## config.mk

```make
export PLATFORM = asap7
export DESIGN_NAME = mult_div_unit_flat
export DESIGN_NICKNAME = d
export VERILOG_FILES = /design/src/rtl/mdu_pkg.sv /design/src/rtl/mult_div_unit_if.sv /design/src/rtl/mult_div_unit.sv /design/src/flat_wrapper.sv
export SDC_FILE = /design/constraint.sdc
export NUM_CORES = 1
export LEC_CHECK = 0
export ABC_CLOCK_PERIOD_IN_PS = 900
export BUFFER_PORTS_ARGS = -buffer_cell BUFx4_ASAP7_75t_R
export CAP_MARGIN = 20
export CELL_PAD_IN_SITES_DETAIL_PLACEMENT = 1
export CELL_PAD_IN_SITES_GLOBAL_PLACEMENT = 1
export CORE_MARGIN = 0.75
export CORE_UTILIZATION = 25
export CORNER = TC
export DETAILED_ROUTE_END_ITERATION = 10
export PLACE_DENSITY = 0.49
export SLEW_MARGIN = 25
export SYNTH_ARGS = -nofsm -noshare
export SYNTH_HDL_FRONTEND = slang
export SYNTH_SLANG_ARGS = --single-unit
export TNS_END_PERCENT = 1
```

## constraint.sdc

```tcl
# times in ps, capacitances in fF
create_clock -name clk -period 900 [get_ports clk]
set_input_delay 90 -clock clk [delete_from_list [all_inputs] [get_ports clk]]
set_output_delay 90 -clock clk [all_outputs]
set_load 2 [all_outputs]
```

## src/rtl/mdu_pkg.sv

```systemverilog
// rtl/mdu_pkg.sv - shared encodings and constants for the multiply/divide unit
package mdu_pkg;

  localparam int MDU_WIDTH = 32;
  // Cycles from the start edge to the cycle in which done is high.
  localparam int LATENCY = MDU_WIDTH + 2;

  typedef enum logic [1:0] {
    OP_MULT  = 2'b00,
    OP_MULTU = 2'b01,
    OP_DIV   = 2'b10,
    OP_DIVU  = 2'b11
  } mduOp_t;

  typedef enum logic [2:0] {
    IDLE,
    MUL,
    DIV,
    FIX,
    DONE
  } mduState_t;

endpackage

```

## src/rtl/mult_div_unit_if.sv

```systemverilog
// rtl/mult_div_unit_if.sv - operand/command and HI/LO result bundle of the multiply/divide unit
interface mult_div_unit_if #(
  parameter int WIDTH = 32
);

  logic             start;
  logic [1:0]       op;
  logic [WIDTH-1:0] operandA;
  logic [WIDTH-1:0] operandB;
  logic             hiWrite;
  logic             loWrite;
  logic             busy;
  logic             done;
  logic             divByZero;
  logic [WIDTH-1:0] hi;
  logic [WIDTH-1:0] lo;

  modport master (
    output start, op, operandA, operandB, hiWrite, loWrite,
    input  busy, done, divByZero, hi, lo
  );

  modport slave (
    input  start, op, operandA, operandB, hiWrite, loWrite,
    output busy, done, divByZero, hi, lo
  );

endinterface

```

## src/rtl/mult_div_unit.sv

```systemverilog
// rtl/mult_div_unit.sv - iterative MULT/MULTU/DIV/DIVU into HI/LO with mthi/mtlo access
module mult_div_unit
  import mdu_pkg::*;
#(
  parameter int WIDTH = MDU_WIDTH
) (
  input  logic             clk,
  input  logic             rst_n,
  mult_div_unit_if.slave   bus
);

  localparam int CW = $clog2(WIDTH) + 1;

  mduState_t          state, stateNext;
  logic               divOp;
  logic               negRes;
  logic               negRem;
  logic [WIDTH-1:0]   operand;
  logic [2*WIDTH-1:0] acc;
  logic [CW-1:0]      cnt;
  logic [WIDTH-1:0]   hiReg, loReg;
  logic               divByZeroReg;

  logic               launch, isSigned, isDiv, bZero, subtract;
  logic [WIDTH-1:0]   magA, magB;
  logic [WIDTH:0]     addLhs, addRhs, addSum;
  logic [2*WIDTH-1:0] prodFix;
  logic [WIDTH-1:0]   quoFix, remFix;

  assign isSigned = ~bus.op[0];
  assign isDiv    = bus.op[1];
  assign bZero    = (bus.operandB == '0);
  assign launch   = (state == IDLE) && bus.start;
  assign magA     = (isSigned && bus.operandA[WIDTH-1]) ? -bus.operandA : bus.operandA;
  assign magB     = (isSigned && bus.operandB[WIDTH-1]) ? -bus.operandB : bus.operandB;

  // One adder serves both loops: add multiplicand in MUL, trial-subtract divisor in DIV.
  assign subtract = (state == DIV);
  assign addLhs   = subtract ? acc[2*WIDTH-1:WIDTH-1] : {1'b0, acc[2*WIDTH-1:WIDTH]};
  assign addRhs   = subtract ? ~{1'b0, operand} : {1'b0, operand};
  assign addSum   = addLhs + addRhs + {{WIDTH{1'b0}}, subtract};

  assign prodFix  = negRes ? -acc : acc;
  assign quoFix   = negRes ? -acc[WIDTH-1:0] : acc[WIDTH-1:0];
  assign remFix   = negRem ? -acc[2*WIDTH-1:WIDTH] : acc[2*WIDTH-1:WIDTH];

  always_ff @(posedge clk or negedge rst_n) begin
    if (!rst_n) state <= IDLE;
    else        state <= stateNext;
  end

  always_comb begin
    stateNext = state;
    case (state)
      IDLE: if (bus.start) stateNext = isDiv ? (bZero ? FIX : DIV) : MUL;
      MUL:  if (cnt == CW'(WIDTH-1)) stateNext = FIX;
      DIV:  if (cnt == CW'(WIDTH-1)) stateNext = FIX;
      FIX:  stateNext = DONE;
      DONE: stateNext = IDLE;
      default: stateNext = IDLE;
    endcase
  end

  always_ff @(posedge clk or negedge rst_n) begin
    if (!rst_n) begin
      divOp        <= 1'b0;
      negRes       <= 1'b0;
      negRem       <= 1'b0;
      operand      <= '0;
      acc          <= '0;
      cnt          <= '0;
      hiReg        <= '0;
      loReg        <= '0;
      divByZeroReg <= 1'b0;
    end else begin
      if (launch) begin
        divOp        <= isDiv;
        cnt          <= '0;
        divByZeroReg <= isDiv && bZero;
        if (isDiv && bZero) begin
          // Preloading the fixed result lets FIX pass it through untouched.
          negRes  <= 1'b0;
          negRem  <= 1'b0;
          operand <= '0;
          acc     <= {bus.operandA, {WIDTH{1'b1}}};
        end else begin
          negRes  <= isSigned && (bus.operandA[WIDTH-1] ^ bus.operandB[WIDTH-1]);
          negRem  <= isSigned && bus.operandA[WIDTH-1];
          operand <= isDiv ? magB : magA;
          acc     <= {{WIDTH{1'b0}}, isDiv ? magA : magB};
        end
      end else if (state == IDLE) begin
        if (bus.hiWrite) hiReg <= bus.operandA;
        if (bus.loWrite) loReg <= bus.operandA;
      end else if (state == MUL) begin
        acc <= acc[0] ? {addSum, acc[WIDTH-1:1]} : {1'b0, acc[2*WIDTH-1:1]};
        cnt <= cnt + CW'(1);
      end else if (state == DIV) begin
        acc <= addSum[WIDTH] ? {acc[2*WIDTH-2:0], 1'b0}
                             : {addSum[WIDTH-1:0], acc[WIDTH-2:0], 1'b1};
        cnt <= cnt + CW'(1);
      end else if (state == FIX) begin
        {hiReg, loReg} <= divOp ? {remFix, quoFix} : prodFix;
      end
    end
  end

  assign bus.busy      = (state != IDLE);
  assign bus.done      = (state == DONE);
  assign bus.divByZero = divByZeroReg;
  assign bus.hi        = hiReg;
  assign bus.lo        = loReg;

endmodule

```

## src/flat_wrapper.sv

```systemverilog
// flat-port wrapper written by rule: the top's interface ports become plain ports
module mult_div_unit_flat import mdu_pkg::*;
#(
  parameter int WIDTH = MDU_WIDTH
)
  (clk, rst_n, bus_start, bus_op, bus_operandA, bus_operandB, bus_hiWrite, bus_loWrite, bus_busy, bus_done, bus_divByZero, bus_hi, bus_lo);
  mult_div_unit_if #(.WIDTH(WIDTH)) bus_i ();
  input  logic clk;
  input  logic rst_n;
  input wire logic [$bits(bus_i.start)-1:0] bus_start;
  input wire logic [$bits(bus_i.op)-1:0] bus_op;
  input wire logic [$bits(bus_i.operandA)-1:0] bus_operandA;
  input wire logic [$bits(bus_i.operandB)-1:0] bus_operandB;
  input wire logic [$bits(bus_i.hiWrite)-1:0] bus_hiWrite;
  input wire logic [$bits(bus_i.loWrite)-1:0] bus_loWrite;
  output wire logic [$bits(bus_i.busy)-1:0] bus_busy;
  output wire logic [$bits(bus_i.done)-1:0] bus_done;
  output wire logic [$bits(bus_i.divByZero)-1:0] bus_divByZero;
  output wire logic [$bits(bus_i.hi)-1:0] bus_hi;
  output wire logic [$bits(bus_i.lo)-1:0] bus_lo;
  assign bus_i.start = bus_start;
  assign bus_i.op = bus_op;
  assign bus_i.operandA = bus_operandA;
  assign bus_i.operandB = bus_operandB;
  assign bus_i.hiWrite = bus_hiWrite;
  assign bus_i.loWrite = bus_loWrite;
  assign bus_busy = bus_i.busy;
  assign bus_done = bus_i.done;
  assign bus_divByZero = bus_i.divByZero;
  assign bus_hi = bus_i.hi;
  assign bus_lo = bus_i.lo;
  mult_div_unit #(.WIDTH(WIDTH)) u_core (.clk(clk), .rst_n(rst_n), .bus(bus_i));
endmodule
```

== Word-level counts from Yosys, hierarchy flattened ==
Cells that the tools add are included.

* Word-level logic and storage cells: 88
* Memories: 0
* Bits in read-only memories: 0
* Bits in latches: 0
* RAM bits: 0
* Register bits: 173

* Reduce and logical (&&, ||, !) cells: 15
* Eq/ne operators: 12
* Mux-type cells: 39
* Bitwise logic cells: 4
* $lt $le $gt $ge: 0
* Add/sub/neg operators: 8
* Div/mod/pow operators: 0
* Shift-type cells: 0
* Multipliers: 0

{| class="wikitable"
|+ Operator list
! operator !! number
|-
| two-way mux 64 bit || 9
|-
| two-way mux 32 bit || 17
|-
| negator 32 bit || 4
|-
| two-way mux 33 bit || 2
|-
| negator 64 bit || 1
|-
| adder 33 x 1 -> 33 bit || 1
|-
| adder 33 bit || 1
|-
| NOT 32 -> 33 bit || 1
|-
| logical NOT 32 bit || 1
|-
| two-way mux 6 bit || 4
|-
| AND reduction 5 bit || 2
|-
| two-way mux 3 bit || 3
|-
| one-hot mux 3 bit (3 select lines) || 1
|-
| inequality test 2 bit (second input constant) || 4
|-
| adder 6 x 1 -> 6 bit (second input constant) || 1
|-
| equality test 3 x 2 -> 1 bit (second input constant) || 2
|-
| equality test 6 x 5 -> 1 bit (second input constant) || 1
|-
| inequality test 2 x 1 -> 1 bit (second input constant) || 3
|-
| nonzero test 3 bit || 2
|-
| logical AND 1 bit || 5
|-
| AND reduction 2 bit || 2
|-
| equality test 3 x 1 -> 1 bit (second input constant) || 1
|-
| equality test 3 bit (second input constant) || 1
|-
| logical NOT 3 bit || 1
|-
| other kinds (5) || 8
|}

== Longest topological paths before layout ==
Gate-level depths: netlist of the first run.

* Depth after elaboration: 9
* Mapped depth: 19

== Worst setup path before layout of the first run ==
Ideal clock, no wire load.

* Path type: register to register
* Start: register u_core.state[0]
* End: register u_core.acc[32]
* Period minus slack after synthesis: 669.8 ps
* Data required time: 872.2 ps
* Path slack: 230.2 ps
* Arrival time: 642.0 ps
* Stages on the path, launching flop included: 20
* Buffers on the path: 6
* Path through: DFFASRHQNx1 INVx1 OR3x1 BUFx2 BUFx3 BUFx2 BUFx2 BUFx2 AO21x1 AND2x2 FAx1 AO31x2 AO221x1 AO221x1 AO21x1 XNOR2x2 AND2x2 BUFx2 AO221x1 AOI22x1

* Longest elaborated chain between the ends: 9
* Elaborated cells between the ends (all ways): 17
* Classes of those cells: add/sub: 2; eq/ne: 3; mux: 8; reduce/logical: 4

{| class="wikitable"
|+ RTL lines
! item !! line !! RTL
|-
| start, declared || mult_div_unit.sv:14 || <nowiki>mduState_t state, stateNext;</nowiki>
|-
| start signal, assigned || mult_div_unit.sv:49 || <nowiki>else state <= stateNext;</nowiki>
|-
| equality test 3 x 2 -> 1 bit || mult_div_unit.sv:38, mult_div_unit.sv:98 ||
|-
| two-way mux 33 bit (on tied branches) || mult_div_unit.sv:39, mult_div_unit.sv:40 ||
|-
| adder 33 bit || mult_div_unit.sv:41 || <nowiki>assign addSum = addLhs + addRhs + {{WIDTH{1'b0}}, subtract};</nowiki>
|-
| adder 33 x 1 -> 33 bit || mult_div_unit.sv:41 ||
|-
| two-way mux 64 bit || mult_div_unit.sv:99 || <nowiki>acc <= addSum[WIDTH] ? {acc[2*WIDTH-2:0], 1'b0}</nowiki>
|-
| two-way mux 64 bit || mult_div_unit.sv:98 || <nowiki>end else if (state == DIV) begin</nowiki>
|-
| two-way mux 64 bit || mult_div_unit.sv:95 || <nowiki>end else if (state == MUL) begin</nowiki>
|-
| two-way mux 64 bit || mult_div_unit.sv:92 || <nowiki>end else if (state == IDLE) begin</nowiki>
|-
| two-way mux 64 bit || mult_div_unit.sv:76 || <nowiki>if (launch) begin</nowiki>
|-
| end signal, assigned || mult_div_unit.sv:90 || <nowiki>acc <= {{WIDTH{1'b0}}, isDiv ? magA : magB};</nowiki>
|-
| end signal, assigned || mult_div_unit.sv:96 || <nowiki>acc <= acc[0] ? {addSum, acc[WIDTH-1:1]} : {1'b0, acc[2*WIDTH-1:1]};</nowiki>
|-
| end signal, assigned || mult_div_unit.sv:99 ||
|-
| end, declared || mult_div_unit.sv:19 || <nowiki>logic [2*WIDTH-1:0] acc;</nowiki>
|}

Parallel ways exist; a longest one is shown, timed or not. The select of a mux whose other input is x is not followed.
A chain may end at the register's enable or synchronous reset.

== Worst setup path in the final report of the first run ==
* Start: register u_core.state[2]
* End: register u_core.acc[54]

Same word-level chain as after synthesis.

==> impl_metrics.tcl, run 1 <==
set metrics [dict create \
    setup_viol 0 \
    dr_total_vias 22000 \
    wire_per_inst_um 3.875 \
    first_iter_violations 552 \
    die_area_um2 1121 \
    worstSetupPathType "reg -> reg" \
    instances_no_fill 2528 \
    synth_commonest_cells "AO21x1, DFFASRHQNx1, INVx1, BUFx2, AND2x2" \
    insertion_delay_ps 90 \
    grt_usage_pct 10.31 \
    cts_buffer_depth 2 \
    worst_pin_slew_ps 214.1 \
    whs_ps 9.485 \
    grt_pass1_vias 18970 \
    path_max_fanout 40 \
    start_util_pct 25.09 \
    die_h_um 33.47 \
    synthTopCellsByArea "DFFASRHQNx1, XNOR2x2, AO21x1, AO221x1, OA211x2" \
    root_buffer "BUFx8" \
    synth_top_area_share_pct 25.66 \
    drive_above_1_share_pct 37.59 \
    post_cts_resized 0 \
    synth_area_um2 255.6 \
    std_cell_rows 118 \
    postRouteAntennaNets 0 \
    required_ps 979 \
    cts-htree-levels 4 \
    hold_path.class "in -> async" \
    cts_buffers 17 \
    synth-simple-area-share_pct 21.00 \
    fin_crit_ps 713.1 \
    synth_cells 2024 \
    period_share_pct 79.23 \
    grt_pass1_wl_um 13510 \
    cts_tree "done" \
    synth-xor-area-share_pct 11.43 \
    drv_slew 0 \
    ir_drop_v 0.002521 \
    fin_nets 2291 \
    dp_cells 2492 \
    holdBufCountCts 0 \
    avgSynthCellArea_um2 0.1263 \
    route.detailed.drc 0 \
    dp_hpwl_um 7462 \
    firstDrtPassIters 4 \
    post_cts.repair.setup_buffers 0 \
    synth_most_common_cell "AO21x1" \
    clk_pin_slew_ps 17 \
    ys_ff_latch 173 \
    hold_violations 0 \
    synthAdderAreaFrac_pct 0.7986 \
    num_antenna_cells 0 \
    clock-skew-final_ps 8.803 \
    setup_tns_ps 0 \
    area_delta_synth_final_pct 12.00 \
    io_buffers 137 \
    synth_cell_type_count 44 \
    synth_comb_area_leader "compound AO/OA/AOI/OAI gates" \
    max_slew_margin_pct 33.10 \
    synthArstFlopShare_pct 100.0 \
    routabilityCongestion 0.5853 \
    synth_warnings 1 \
    outcome "finished clean" \
    yosysTopAreaCell "DFFASRHQNx1" \
    cp.arrival_ps 792 \
    cp-start-kind "register" \
    vias_per_cell 8.703 \
    ys.flop_type "DFFASRHQNx1" \
    clock_sinks 173 \
    grt_max_degree 92 \
    max_cap_viol_count 0 \
    rsz0062_at_grt "no" \
    yosysSeqAreaShare_pct 25.66 \
    powerDensity_nw_per_um2 10910 \
    fmax_mhz 1402 \
    p_leak_uw 0.2066 \
    grt_overflow 0 \
    routed_wl_um 9796 \
    fp.dieW_um 33.47 \
    endpoint_kind "register" \
    fp.coreArea_um2 1019 \
    synth_compound_area_share_pct 33.61 \
    design.portCount 138 \
]
## cell type report
class                           instances  area, µm²
Clock buffer                           19      5.715
Clock inverter                         13      2.566
Fill cell                            5466      732.3
Inverter                              163      7.159
Multi-Input combinational cell       1524      170.8
Sequential cell                       173      65.58
Tap cell                              296      8.631
Tie cell                              173      7.567
Timing Repair Buffer                  167      18.20
## worst max-delay path: stages, from the launching register on
cell and delay (ps):
DFFASRHQNx1 62, BUFx3 40, AND3x1 102, XNOR2x2 55
FAx1 35, AO31x2 35, AO221x1 40, AO221x1 42
AO21x1 28, XNOR2x2 44, AND2x2 52, AO222x2 62
AO222x2 40
## metal layers
metal	track usage, %	vias to the layer above	routed length (µm)
M1	-	7542	-
M2	25.88	13120	4314
M3	19.76	1202	4548
M4	2.574	133	695
M5	1.988	4	217
M6	0.005575	2	1
M7	0.1789	-	20
## state kept, by name (all words and copies together), names as in the netlist
register and count:
u_core.acc 64, u_core.bus.divByZero 1, u_core.bus.hi 32, u_core.bus.lo 32, u_core.cnt 6, u_core.divOp 1, u_core.negRem 1, u_core.negRes 1
u_core.operand 32, u_core.state 3
## per-stage QoR
step / instance area (µm²) / setup WS, ps / total power [µW] / utilization, %
finish: 286.2 / 186.9 / 3123 / 28.11
global route: 286.2 / 175.5 / 3233 / 28.11
CTS: 284.7 / 213.3 / 3116 / 27.96
detailed placement: 276.5 / 209.6 / 2844 / 27.14
global placement: 275.9 / 213.8 / 2828 / 27.09
floorplan: 263.1 / 230.2 / 2443 / -
## layout by cell type, fill, tap and decap left out, drive strengths merged, types with 2 or more instances in the layout
cell type | netlist | final
AO21 | 244 | 244
BUF | 163 | 186
DFFASRHQN | 173 | 173
TIEHI | 1 | 173
INV | 163 | 171
AND2 | 142 | 142
XNOR2 | 142 | 142
OA21 | 113 | 113
OA211 | 112 | 112
NAND2 | 103 | 103
AO221 | 101 | 101
AND3 | 77 | 77
AOI21 | 68 | 68
AND4 | 68 | 68
OR2 | 49 | 49
NOR2 | 42 | 42
OR3 | 41 | 41
XOR2 | 40 | 40
AO22 | 26 | 26
AND5 | 19 | 19
OR4 | 17 | 17
OAI21 | 16 | 16
AOI211 | 16 | 16
AOI22 | 16 | 16
MAJ | 14 | 14
NOR3 | 12 | 12
OR5 | 8 | 8
OA31 | 8 | 8
AO31 | 8 | 8
CKINVDC | 0 | 5
AO32 | 4 | 4
AO222 | 4 | 4
AO211 | 2 | 2
OA22 | 2 | 2
OA33 | 2 | 2
AOI221 | 2 | 2
OA222 | 2 | 2
OAI22 | 2 | 2
## power breakdown
part	switching [µW]	internal, µW	leakage, µW
clock	123	147	0.0112
sequential	206	407	0.0310
combinational	1120	1120	0.164
## cells by family (layout without fill, tap and decap cells)
| kind of cell | count (synthesis) | after routing |
|---|---|---|
| adder cells (fa/ha/maj) | 15 | 15 |
| flip-flops | 173 | 173 |
| AO/OA/AOI/OAI | 748 | 748 |
| AND/OR/NAND/NOR | 579 | 579 |
| other | 1 | 173 |
| buffers and inverters | 326 | 362 |
| XOR/XNOR | 182 | 182 |
## final timing paths
check | slack (ps) | from | endpoint | depth (start not counted)
hold / removal | 9 | rst_n | u_core.bus.hi[13]$_DFFE_PN0P_ | 1
max in group asynchronous | 728 | rst_n | u_core.bus.hi[5]$_DFFE_PN0P_ | 2
setup / recovery | 187 | u_core.state[2]$_DFFE_PN0P_ | u_core.acc[54]$_DFFE_PN0P_ | 12
min in group clk | 48 | bus_operandA[0] | u_core.acc[32]$_DFFE_PN0P_ | 3
setup reg to reg | 187 | u_core.state[2]$_DFFE_PN0P_ | u_core.acc[54]$_DFFE_PN0P_ | 12
hold reg to reg | 57 | u_core.bus.lo[12]$_DFFE_PN0P_ | u_core.bus.lo[12]$_DFFE_PN0P_ | 1
Power figures use the tool's default switching activity.
==> run 2: changes to the inputs <==
--- a/config.mk
+++ b/config.mk
@@ -5,7 +5,8 @@
 export SDC_FILE = /design/constraint.sdc
 export NUM_CORES = 1
 export LEC_CHECK = 0
-export ABC_CLOCK_PERIOD_IN_PS = 900
+export ABC_AREA = 1
+export ABC_CLOCK_PERIOD_IN_PS = 680
 export BUFFER_PORTS_ARGS = -buffer_cell BUFx4_ASAP7_75t_R
 export CAP_MARGIN = 20
 export CELL_PAD_IN_SITES_DETAIL_PLACEMENT = 1
==> constraint.sdc (replaced) <==
# times in ps, capacitances in fF
create_clock -name clk -period 680 [get_ports clk]
set_input_delay 68 -clock clk [delete_from_list [all_inputs] [get_ports clk]]
set_output_delay 68 -clock clk [all_outputs]
set_load 2 [all_outputs]
==> impl_metrics.tcl, run 2 <==
set metrics [dict create \
    routed_wl_um 11370 \
    ys.flop_type "DFFASRHQNx1" \
    final_common_cell "INVx1" \
    postRouteAntennaNets 0 \
    top_register "u_core.acc" \
    grt_max_degree 83 \
    die_h_um 35.88 \
    io_buffers 137 \
    fin_nets 2843 \
    synth_commonest_cells "INVx1, OAI21x1, NOR2x1, NAND2x1, AOI21x1" \
    fmax_mhz 1534 \
    worstSetupPathType "reg -> reg" \
    rsz0062_at_grt "no" \
    firstDrtPassIters 4 \
    setup_viol 0 \
    design.portCount 138 \
    ys_ff_latch 173 \
    synthTopCellsByArea "DFFASRHQNx1, OAI21x1, AOI21x1, XOR2x2, NOR2x1" \
    yosysSeqAreaShare_pct 22.19 \
    num_antenna_cells 0 \
    avgSynthCellArea_um2 0.1159 \
    hold_path.class "in -> reg" \
    die_area_um2 1288 \
    fp.coreArea_um2 1178 \
    max_cap_viol_count 0 \
    wire_per_inst_um 3.665 \
    max_slew_margin_pct 31.47 \
    synth_cells 2550 \
    synth_top_area_share_pct 22.19 \
    outcome "finished clean" \
    dr_total_vias 24960 \
    cp.arrival_ps 715 \
    insertion_delay_ps 94 \
    cts-htree-levels 4 \
    worst_pin_slew_ps 219.3 \
    largest_reg_flops 64 \
    endpoint_kind "register" \
    path_max_fanout 38 \
    clock-skew-final_ps 15.66 \
    clock_sinks 173 \
    fp.dieW_um 35.88 \
    clk_pin_slew_ps 16 \
    drv_slew 0 \
    root_buffer "BUFx8" \
    final_cell_mix "INVx1, OAI21x1, NOR2x1" \
    grt_pass1_vias 22180 \
    first_iter_violations 385 \
    hold_violations 0 \
    wl_m3_um 5721 \
    drive_above_1_share_pct 24.89 \
    wl_m2_um 4859 \
    synth_most_common_cell "INVx1" \
    area_delta_synth_final_pct 11.25 \
    required_ps 743 \
    setup_tns_ps 0 \
    fin_crit_ps 652.1 \
    route.detailed.drc 0 \
    synth_cell_type_count 40 \
    std_cell_rows 127 \
    synth_area_um2 295.6 \
    period_share_pct 95.90 \
    routabilityCongestion 0.5886 \
    start_util_pct 25.10 \
    vias_per_cell 8.047 \
    grt_overflow 0 \
    cp-start-kind "register" \
    grt_pass1_wl_um 15690 \
    cts_buffer_depth 2 \
    cts_buffers 17 \
    cts_tree "done" \
    synth_warnings 1 \
    yosysTopAreaCell "DFFASRHQNx1" \
    synthArstFlopShare_pct 100.0 \
    dp_hpwl_um 9131 \
    grt_usage_pct 10.56 \
    wl_m4_um 592 \
]
## run 2: area by class of cell
type,count,area [µm²]
clock buffer,18,5.511
clock inverter,14,3.660
fill,6509,848.8
inverter,304,13.46
multi-input combinational,1915,204.6
sequential,173,65.58
tap,318,9.273
tie,173,7.567
timing repair buffer,187,19.14
## run 2: kinds of logic after synthesis
logic type                 share of synthesized area (%)
AOI/OAI and AO/OA                                  34.11
other                                            0.01480
DFF                                                22.19
buffers and inverters                              8.564
xor gates and xnor gates                           9.225
and+or+nand+nor                                    25.83
adders and majority gates                        0.06906
## run 2: path summary, 6_finish.rpt
kind | start | endpoint | slack, ps | cells past startpoint
setup reg to reg | u_core.state[1]$_DFFE_PN0P_ | u_core.acc[34]$_DFFE_PN0P_ | 28 | 15
min in group asynchronous | rst_n | u_core.operand[0]$_DFFE_PN0P_ | 13 | 3
hold / removal | bus_operandB[0] | u_core.operand[0]$_DFFE_PN0P_ | 12 | 2
hold reg to reg | u_core.bus.lo[10]$_DFFE_PN0P_ | u_core.bus.lo[10]$_DFFE_PN0P_ | 58 | 1
max in group asynchronous | rst_n | u_core.bus.hi[22]$_DFFE_PN0P_ | 501 | 4
setup / recovery | u_core.state[1]$_DFFE_PN0P_ | u_core.acc[34]$_DFFE_PN0P_ | 28 | 15
## run 2: what timing repair did
item | CTS | global route
hold endpoints to repair | 34 | 0
setup buffers | 0 | 0
endpoints found under the setup margin | 0 | 0
gates resized for setup | 0 | 0
hold buffers | 3 | 0
## run 2: per-stage QoR
| stage | cell area, µm² | hold slack (ps) | instances | setup slack (ps) | util [%] |
|---|---|---|---|---|---|
| after detailed placement | 319.4 | 57.77 | 3067 | 65.66 | 27.12 |
| after floorplan | 303.1 | 46.84 | 2722 | 111.4 | - |
| after global routing | 328.8 | 4.141 | 3102 | 17.43 | 27.92 |
| after CTS | 328.8 | 6.692 | 3102 | 58.79 | 27.92 |
| final | 328.8 | 11.87 | 3102 | 27.90 | 27.92 |
| after global placement | 319.1 | 57.12 | 3065 | 78.95 | 27.10 |
## run 2: worst max-delay path, cell delays in order, from the launching register on
cell	delay [ps]
DFFASRHQNx1	97
BUFx3	74
OAI21x1	40
OAI21x1	31
XNOR2x2	41
NOR2x1	21
NAND2x1	30
NOR2x1	26
AND2x2	28
OAI21x1	12
NAND3x1	21
AOI21x1	20
BUFx3	55
AND2x2	39
OAI21x1	11
AOI21x1	17
## run 2: routing by layer
| metal | up-vias | part of all wire [%] | global-route usage, % |
|---|---|---|---|
| M1 | 8785 | - | - |
| M2 | 14940 | 43 | 25.47 |
| M3 | 1102 | 50 | 22.03 |
| M4 | 130 | 5.2 | 1.714 |
| M5 | 2 | 1.7 | 1.769 |
| M6 | 0 | 0 | 0 |
| M7 | - | 0 | 0 |
Power of run 2 is left out: the tool's default activity adds up to more than one toggle a clock period on the data nets, which glitch-free logic cannot reach.
==> run 3: changes to the inputs <==
--- a/config.mk
+++ b/config.mk
@@ -15,7 +15,8 @@
 export CORE_UTILIZATION = 25
 export CORNER = TC
 export DETAILED_ROUTE_END_ITERATION = 10
-export PLACE_DENSITY = 0.49
+export HOLD_SLACK_MARGIN = 3.0
+export PLACE_DENSITY_LB_ADDON = 0.1
 export SLEW_MARGIN = 25
 export SYNTH_ARGS = -nofsm -noshare
 export SYNTH_HDL_FRONTEND = slang
==> impl_metrics.tcl, run 3 (synthesized netlist as in run 2, its figures left out) <==
set metrics [dict create \
    insertion_delay_ps 93 \
    grt_max_degree 73 \
    clock-skew-final_ps 13.12 \
    setup_viol 0 \
    hold_path.class "in -> reg" \
    rsz0062_at_grt "no" \
    clock_sinks 173 \
    fin_crit_ps 623.3 \
    std_cell_rows 127 \
    fmax_mhz 1604 \
    reg2reg_from "u_core.state[2]$_DFFE_PN0P_" \
    postRouteAntennaNets 0 \
    required_ps 612 \
    hold_violations 0 \
    dr_total_vias 24730 \
    min_from "bus_operandA[30]" \
    post-place-ws_ps 89.97 \
    routed_wl_um 11720 \
    fp.coreArea_um2 1178 \
    final_cell_mix "INVx1, OAI21x1, NOR2x1" \
    area_delta_synth_final_pct 11.01 \
    grt_pass1_wl_um 16060 \
    grt_usage_pct 10.93 \
    max_cap_viol_count 0 \
    path_max_fanout 59 \
    max_slew_margin_pct 27.05 \
    r2r_cells 16 \
    cts-htree-levels 4 \
    firstDrtPassIters 4 \
    grt_pass1_vias 22240 \
    cp-start-kind "register" \
    vias_per_cell 7.953 \
    period_share_pct 91.66 \
    dp_hpwl_um 9429 \
    worstSetupPathType "reg -> out" \
    cts_buffer_depth 2 \
    num_antenna_cells 0 \
    wire_per_inst_um 3.770 \
    design_area_um2 328.1 \
    post_cts_resized 0 \
    holdPathStages 3 \
    ff2ff_setup_slack_ps 69 \
    largest_reg_flops 64 \
    placed_area_um2 320.0 \
    cts_tree "done" \
    routabilityCongestion 0.5864 \
    drv_slew 0 \
    layout_setup_ws_ps 56.72 \
    drive_above_1_share_pct 25.08 \
    route.detailed.drc 0 \
    die_h_um 35.88 \
    io_buffers 137 \
    top_register "u_core.acc" \
    fp.dieW_um 35.88 \
    first_iter_violations 443 \
    whs_ps 15.15 \
    start_util_pct 25.10 \
    reg2reg_to "u_core.acc[36]$_DFFE_PN0P_" \
    min_to "u_core.acc[62]$_DFFE_PN0P_" \
    cp.arrival_ps 555 \
    cts_buffers 17 \
    die_area_um2 1288 \
    endpoint_kind "primary output" \
    final_common_cell "INVx1" \
    grt_overflow 0 \
    clk_pin_slew_ps 15 \
    root_buffer "BUFx8" \
    setup_tns_ps 0 \
    worst_pin_slew_ps 233.4 \
    design.portCount 138 \
    outcome "finished clean" \
    fin_nets 2851 \
]
==> run 3: changes by cell type in the layout (fill, tap and decap cells not counted), moves of 2 or more <==
cell          previous run  this run
INVx3                    3         5
CKINVDCx10               2         0
INVx8                    2         0
BUFx2                    3         5
BUFx3                   34        40
INVx5                    1         4
CKINVDCx6p67             4         2
CKINVDCx8                2         0
==> run 3: timing repair <==
item	4_1_cts	5_1_grt
setup endpoints to repair	0	0
setup buffers	0	0
hold buffers	4	0
endpoints found under the hold margin	37	0
==> run 3: per-layer routing <==
metal	global-route usage, %	wire length [µm]	vias up
M7	0	0	-
M6	0.1714	20	0
M5	1.634	195	2
M4	2.656	686	161
M3	23.12	5958	1119
M2	25.23	4861	14640
M1	-	-	8800
==> run 3: worst max-delay path: stages, from the launching register on <==
cell and delay (ps):
DFFASRHQNx1 81, NAND2x2 31, BUFx6f 41, NOR2x1 34
BUFx10 35, BUFx24 31, INVx3 81, BUFx4 52
==> run 3: worst max path at each step <==
stage	cells after the start	startpoint	to
after floorplan	21	u_core.state[2]$_DFFE_PN0P_	u_core.acc[57]$_DFFE_PN0P_
after global placement	17	u_core.state[2]$_DFFE_PN0P_	u_core.acc[59]$_DFFE_PN0P_
after detailed placement	19	u_core.state[2]$_DFFE_PN0P_	u_core.acc[59]$_DFFE_PN0P_
after CTS	20	u_core.state[2]$_DFFE_PN0P_	u_core.acc[60]$_DFFE_PN0P_
after global routing	19	u_core.state[2]$_DFFE_PN0P_	u_core.acc[32]$_DFFE_PN0P_
final	7	u_core.state[2]$_DFFE_PN0P_	bus_busy
==> run 3: per-stage QoR <==
stage                     utilization, %  instances
after global routing               27.86       3109
after global placement             27.17       3073
final                              27.86       3109
after detailed placement           27.17       3073
after floorplan                        -       2722
after CTS                          27.82       3108
==> run 3: area by class of cell <==
| class | instances | area, µm² |
|---|---|---|
| timing repair buffer | 195 | 20.24 |
| tap | 318 | 9.273 |
| fill | 6549 | 849.6 |
| clock buffer | 18 | 5.380 |
| clock inverter | 13 | 1.983 |
| sequential | 173 | 65.58 |
| tie | 173 | 7.567 |
| inverter | 304 | 13.46 |
| multi-input combinational | 1915 | 204.6 |
Power of run 3 is left out for the same reason.
